$ cat src/rtl/instruction_cache_dm.sv
`default_nettype none
// ============================================================================
//  Module   : instruction_cache_dm
//  Purpose  : Direct-mapped instruction cache between the fetch stage and the
//             memory bus. A combinational tag/valid lookup serves hits in the
//             same cycle. A miss starts a line refill that reads one 32-bit
//             word per bus handshake. Fetch stalls while icache_r is low.
//  Ports    : CLK, reset        - clock / synchronous active-high reset
//             PC                - fetch address (PC[1:0] ignored)
//             flush             - invalidate every line, abandon any refill
//             icache_r          - hit, instruction valid this cycle
//             instruction       - fetched word on a hit, NOP_INSN otherwise
//             mem_req/mem_addr  - registered word read request to the bus
//             mem_ready         - bus handshake, mem_rdata valid this cycle
//             mem_rdata         - read data
//  Revision : 1.0 - initial release
// ============================================================================
module instruction_cache_dm #(
    parameter int          NUM_LINES  = 16,
    parameter int          LINE_WORDS = 4,
    parameter int          ADDR_W     = 64,
    parameter logic [31:0] NOP_INSN   = 32'h0000_0013
) (
    input  logic              CLK,
    input  logic              reset,
    input  logic [ADDR_W-1:0] PC,
    input  logic              flush,
    output logic              icache_r,
    output logic [31:0]       instruction,
    output logic              mem_req,
    output logic [ADDR_W-1:0] mem_addr,
    input  logic              mem_ready,
    input  logic [31:0]       mem_rdata
);

    localparam int BEAT_W = $clog2(LINE_WORDS);
    localparam int OFF_W  = BEAT_W + 2;
    localparam int IDX_W  = $clog2(NUM_LINES);
    localparam int TAG_W  = ADDR_W - IDX_W - OFF_W;

    localparam logic [BEAT_W-1:0] LAST_BEAT = BEAT_W'(LINE_WORDS - 1);

    localparam logic [0:0] S_IDLE   = 1'b0;
    localparam logic [0:0] S_REFILL = 1'b1;

    // ------------------------------------------------------------------
    // State
    // ------------------------------------------------------------------
    logic [0:0]           state_q, state_d;
    logic [NUM_LINES-1:0] valid_q, valid_d;
    logic [BEAT_W-1:0]    beat_q, beat_d;
    logic [ADDR_W-1:0]    mem_addr_q, mem_addr_d;
    logic                 mem_req_q;

    // Tag and data arrays carry no reset; only valid bits are cleared.
    logic [TAG_W-1:0]     tag_q  [NUM_LINES];
    logic [31:0]          data_q [NUM_LINES][LINE_WORDS];

    // ------------------------------------------------------------------
    // Address decode
    // ------------------------------------------------------------------
    logic [TAG_W-1:0]  w_pc_tag;
    logic [IDX_W-1:0]  w_pc_idx;
    logic [BEAT_W-1:0] w_pc_word;
    logic [TAG_W-1:0]  w_fill_tag;
    logic [IDX_W-1:0]  w_fill_idx;
    logic [BEAT_W-1:0] w_beat_inc;
    logic              w_lookup_hit;
    logic              w_miss_start;
    logic              w_beat_done;
    logic              w_last_beat;
    logic              unused_pc_bits;

    assign w_pc_tag  = PC[ADDR_W-1:IDX_W+OFF_W];
    assign w_pc_idx  = PC[IDX_W+OFF_W-1:OFF_W];
    assign w_pc_word = PC[OFF_W-1:2];

    // The request address register doubles as the latched line base: its
    // tag/index bits stay constant for the whole refill, only the word
    // select field steps with the beat counter.
    assign w_fill_tag = mem_addr_q[ADDR_W-1:IDX_W+OFF_W];
    assign w_fill_idx = mem_addr_q[IDX_W+OFF_W-1:OFF_W];

    assign w_beat_inc   = beat_q + BEAT_W'(1);
    assign w_lookup_hit = valid_q[w_pc_idx] && (tag_q[w_pc_idx] == w_pc_tag);
    assign w_miss_start = (state_q == S_IDLE) && !flush && !w_lookup_hit;
    assign w_beat_done  = (state_q == S_REFILL) && mem_ready && !flush;
    assign w_last_beat  = (beat_q == LAST_BEAT);

    // Byte offset within the word is not used by an instruction fetch.
    assign unused_pc_bits = ^PC[1:0];

    // ------------------------------------------------------------------
    // FSM: state register (mem_req registered alongside the state)
    // ------------------------------------------------------------------
    always_ff @(posedge CLK) begin
        if (reset) begin
            state_q   <= S_IDLE;
            mem_req_q <= 1'b0;
        end else begin
            state_q   <= state_d;
            mem_req_q <= (state_d == S_REFILL);
        end
    end

    // ------------------------------------------------------------------
    // FSM: next-state logic
    // ------------------------------------------------------------------
    always_comb begin
        state_d = state_q;
        if (flush) begin
            state_d = S_IDLE;
        end else begin
            case (state_q)
                S_IDLE: begin
                    if (!w_lookup_hit) begin
                        state_d = S_REFILL;
                    end
                end
                S_REFILL: begin
                    if (mem_ready && w_last_beat) begin
                        state_d = S_IDLE;
                    end
                end
                default: state_d = S_IDLE;
            endcase
        end
    end

    // ------------------------------------------------------------------
    // FSM: outputs (hit path is purely combinational)
    // ------------------------------------------------------------------
    always_comb begin
        icache_r    = (state_q == S_IDLE) && !flush && w_lookup_hit;
        instruction = NOP_INSN;
        if (icache_r) begin
            instruction = data_q[w_pc_idx][w_pc_word];
        end
    end

    assign mem_req  = mem_req_q;
    assign mem_addr = mem_addr_q;

    // ------------------------------------------------------------------
    // Refill datapath: beat counter, request address, valid bits
    // ------------------------------------------------------------------
    always_comb begin
        beat_d     = beat_q;
        mem_addr_d = mem_addr_q;
        valid_d    = valid_q;
        if (flush) begin
            valid_d = '0;
            beat_d  = '0;
        end else if (w_miss_start) begin
            beat_d     = '0;
            mem_addr_d = {PC[ADDR_W-1:OFF_W], {OFF_W{1'b0}}};
        end else if (w_beat_done) begin
            // On the last beat the counter wraps to 0 and the address
            // returns to the line base; mem_req is low by then.
            beat_d     = w_beat_inc;
            mem_addr_d = {mem_addr_q[ADDR_W-1:OFF_W], w_beat_inc, 2'b00};
            if (w_last_beat) begin
                valid_d[w_fill_idx] = 1'b1;
            end
        end
    end

    always_ff @(posedge CLK) begin
        if (reset) begin
            beat_q     <= '0;
            mem_addr_q <= '0;
            valid_q    <= '0;
        end else begin
            beat_q     <= beat_d;
            mem_addr_q <= mem_addr_d;
            valid_q    <= valid_d;
        end
    end

    // ------------------------------------------------------------------
    // Tag / data arrays (written only by an accepted refill beat)
    // ------------------------------------------------------------------
    always_ff @(posedge CLK) begin
        if (!reset && w_beat_done) begin
            data_q[w_fill_idx][beat_q] <= mem_rdata;
            if (w_last_beat) begin
                tag_q[w_fill_idx] <= w_fill_tag;
            end
        end
    end

endmodule
`default_nettype wire

$ cat config.mk
export PLATFORM = ihp-sg13g2
export DESIGN_NAME = instruction_cache_dm
export DESIGN_NICKNAME = d
export VERILOG_FILES = /design/src/rtl/instruction_cache_dm.sv
export SDC_FILE = /design/constraint.sdc
export NUM_CORES = 2
export LEC_CHECK = 0
export BUFFER_PORTS_ARGS = -buffer_cell sg13g2_buf_2
export CAP_MARGIN = 0
export CORE_AREA = 18 18 708 711
export DETAILED_ROUTE_END_ITERATION = 12
export DIE_AREA = 0 0 726 729
export PLACE_DENSITY_LB_ADDON = 0.12
export SLEW_MARGIN = 20
export SYNTH_ARGS = -nofsm -noshare
export SYNTH_HDL_FRONTEND = slang
export SYNTH_SLANG_ARGS = --single-unit
$ cat constraint.sdc
create_clock -name CLK -period 3.02 [get_ports CLK]
set_clock_uncertainty 0.15 [all_clocks]
set_input_delay 0.151 -clock CLK [delete_from_list [all_inputs] [get_ports CLK]]
set_output_delay 0.151 -clock CLK [all_outputs]
set_load 0.005 [all_outputs]
==> run_results.csv <==
group,metric,value,unit
finish,post-route-util,0.646,
critical_path,crit_arrival,3.03,ns
critical_path,path_cells,"buf_4, buf_4, buf_8, buf_16, buf_4, buf_2, o21ai_1, a221oi_1, nor2_1, or4_1, nor4_2, and4_1, nand4_1, buf_4, nand2b_2, buf_8, buf_16, buf_16, buf_16, nor2_2, buf_2",
clock_network,cts_buffers,460,
critical_path,cp_slowest_cell,"and4_1",
critical_path,startpoint_type,"input pin",
power,ir_drop,0.0112,V
critical_path,reg2reg_slack,0.16,ns
timing,hold_viol_final,0,
global_route,grt_pass1_vias,90867,
drt,via_per_inst,6.24,
power,power_density,302,mW/mm2
critical_path,cp_slowest_stage_delay,0.24,ns
worst_hold_path,hold_path_class,"in -> reg",
logic_synthesis,ys_seq_area_frac,0.580,
timing,rsz0062_at_grt,"yes",
floorplanning,die_area,0.529,mm2
clock_network,ctsLongestPathBuffers,4,
clock_network,clk_latency,0.49,ns
drt,detail-route-antenna-nets,0,
floorplanning,die_x,726,um
floorplanning,core,0.477,mm2
placed_design,io_buffers,193,
worst_hold_path,min_path_cells,6,
critical_path,crit_required,2.72,ns
flow_run,maxCapViolations,0,
logic_synthesis,postSynthCellCount,8884,
finish,post-route-cell-area,0.308,mm2
finish,num-fill-cells,20640,
logic_synthesis,syn_area_per_cell,28.8,um2
timing,timing.final.ws_setup,-0.313,ns
global_route,grt_max_degree,17,
floorplanning,tapCellCount,0,
critical_path,worst_setup_path_end_kind,"output port",
floorplanning,rows,183,
critical_path,cp_max_fo,8,
drt,vias,83120,
timing,slew_headroom,0.676,
floorplanning,initial_core_util,0.536,
logic_synthesis,synth_seq_cells,3025,
placed_design,place_area,0.284,mm2
floorplanning,ioPinCount,198,
clock_network,cts_tree,"done",
finish,nNetsFinal,13411,
floorplanning,die_h,729,um
placed_design,hpwl,416000,um
timing,slew_viol_final,0,
drt,routed_wl,553000,um
timing,post-route-min-period,3.33,ns
drt,post_drt_wl_per_cell,41.6,um
global_route,grt_pass1_wl,790000,um
timing,tightest_slew,0.812,ns
critical_path,worstSetupPathType,"in -> out",
global_route,grt_usage,0.130,
logic_synthesis,ys_warn_count,1,
timing,max_freq,0.300,GHz
clock_network,cts_sinks,3025,
drt,first_pass_iters,5,
logic_synthesis,synth_area_leader_cell,"dfrbpq_1",
finish,areaGrowthSynthToFinish,20.6,%
critical_path,crit_buf_inv,12,
critical_path,timing.rr.start,"tag_q[12][19]",
timing,setup_viol,33,
timing,period_share,1.10,
clock_network,cts_root_buffer,"buf_16",
critical_path,r2r_cells,16,
logic_synthesis,syn_area,0.256,mm2
drt,drt_iter0_markers,3971,
finish,antenna_cells,0,
global_route,antenna_found_initial,9,
logic_synthesis,ys.flop_type,"dfrbpq_1",
worst_hold_path,min_to,"mem_addr[4]",
finish,final_layout_size_suffix_gt1_frac,0.0930,
logic_synthesis,yosysUniqueCellTypes,39,
placed_design,gp_congestion,0.542,
critical_path,worst_r2r_endpoint,"mem_addr[53]",
power,p_leak,12900,nW
clock_network,cts_max_level,6,
logic_synthesis,netlist.area_leader.share,0.580,
global_route,grt_overflow_total,0,
worst_hold_path,hp-start,"PC[4]",
run_status,violations,"max-fanout violations, negative setup slack",
critical_path,cp_top_family,"buffers and inverters",
logic_synthesis,synth.area.top_cells,"dfrbpq_1 (58%), mux2_1 (22%), mux4_1 (13%)",
run_status,status,"finished with violations",
clock_network,clk_pin_slew,0.02,ns
drt,drcViolationCount,0,
timing,drv_fanout,1,
Yosys cell counts (28+ instances only):
master / count
a21oi_1: 133
buf_16: 34
nor2_1: 65
buf_4: 39
xnor2_1: 31
nand2_1: 135
buf_8: 58
nand2b_1: 47
nand3_1: 84
a22oi_1: 33
and2_1: 28
dfrbpq_1: 3025
buf_2: 292
buf_1: 634
mux4_1: 848
mux2_1: 3110
o21ai_1: 103
kinds of logic after synthesis:
group                     Yosys count  synth area share
muxes                            3960             0.347
buffers and inverters            1082            0.0426
other                               2         0.0000568
xor gates and xnor gates           48           0.00273
AOI/OAI and AO/OA                 279            0.0103
DFF                              3025             0.580
and+or+nand+nor                   488            0.0173
worst register-to-register path, stage delays in order, from the launching register on:
cell           delay, ns
dfrbpq_1            0.19
mux4_1              0.19
mux4_1              0.21
xnor2_1             0.17
nand2_2             0.15
or4_1               0.21
nor4_2              0.13
and4_1              0.21
buf_1               0.10
nand3_1             0.08
buf_4               0.11
buf_4               0.10
buf_4               0.11
buf_2               0.10
nand3_1             0.05
a21oi_1             0.08
dlygate4sd3_1       0.41
power by group:
| part | internal, mW | switching [mW] |
|---|---|---|
| Combinational | 1.90 | 1.87 |
| Clock | 22.4 | 12.0 |
| Sequential | 54.7 | 0.158 |
| Total | 79.1 | 14.1 |
timing repair:
action                                  in CTS  in global routing
gates resized for setup                     26                 12
hold buffers                               170                  1
endpoints found under the hold margin     1226                  2
endpoints found under the setup margin      33                 51
setup buffers                               10                  4
pin swaps                                   18                  5
routing by layer:
layer / wire [um] / vias to the layer above / global-route usage
Metal5: 1430 / - / 0.000767
Metal4: 10600 / 75 / 0.00210
Metal3: 253000 / 1398 / 0.219
Metal2: 289000 / 39700 / 0.305
Metal1: - / 41947 / -
flip-flops by register name, summed over array words and instances, names as in the netlist:
name and count:
tag_q 896, data_q 2048, valid_q 16, mem_addr 62, mem_req 1, beat_q 2
how the worst max path moves through the flow:
stage,slack [ns],end,from,cells after the start
finish,-0.31,instruction[14],PC[4],21
global route,-0.74,instruction[30],tag_q[7][40],17
CTS,-0.69,instruction[24],tag_q[4][19],15
detailed placement,-0.95,instruction[11],PC[4],21
global placement,-0.67,instruction[12],PC[4],18
floorplan,0.77,instruction[11],PC[4],15
layout make-up:
cell class,instances,area [um2],share of cell area
tie,3027,22000,0.0713
timing repair buffer,1997,20300,0.0658
clock buffer,466,21100,0.0686
sequential,3025,148000,0.481
inverter,25,163,0.000530
clock inverter,1,5.44,0.0000177
multi-input combinational,4775,96600,0.313
through the flow:
stage / worst slack [ns] / std cells / setup TNS, ns / power (mW) / hold slack [ns]
2_1_floorplan: 0.768 / 11909 / 0 / 58.0 / 0.110
3_3_place_gp: -0.673 / 12666 / -25.62 / 58.8 / 0.125
3_5_place_dp: -0.953 / 12667 / -53.37 / 58.8 / 0.129
4_1_cts: -0.687 / 13313 / -21.42 / 93.0 / 0.00181
5_1_grt: -0.739 / 13316 / -21.81 / 94.8 / 0.0162
6_report: -0.313 / 13316 / -7.59 / 93.1 / 0.140
cells in the final DEF (no fill, tap or decap), drive strengths merged, types with 5 or more instances in the layout:
| cell type | synthesis | layout |
|---|---|---|
| mux2 | 3112 | 3112 |
| tiehi | 1 | 3025 |
| dfrbpq | 3025 | 3025 |
| buf | 1057 | 2292 |
| mux4 | 848 | 848 |
| dlygate4sd3 | 0 | 171 |
| nand2 | 135 | 135 |
| a21oi | 133 | 133 |
| o21ai | 103 | 103 |
| nand3 | 84 | 84 |
| nor2 | 84 | 84 |
| nand2b | 47 | 47 |
| a22oi | 33 | 33 |
| xnor2 | 31 | 31 |
| and2 | 28 | 28 |
| inv | 25 | 26 |
| nor2b | 25 | 25 |
| nor3 | 19 | 19 |
| xor2 | 17 | 17 |
| nand4 | 16 | 16 |
| nor4 | 16 | 16 |
| or2 | 11 | 11 |
| a221oi | 9 | 9 |
| nand3b | 6 | 6 |
| or3 | 6 | 6 |
| or4 | 5 | 5 |
Note: power is estimated with default switching activity, not from simulation.
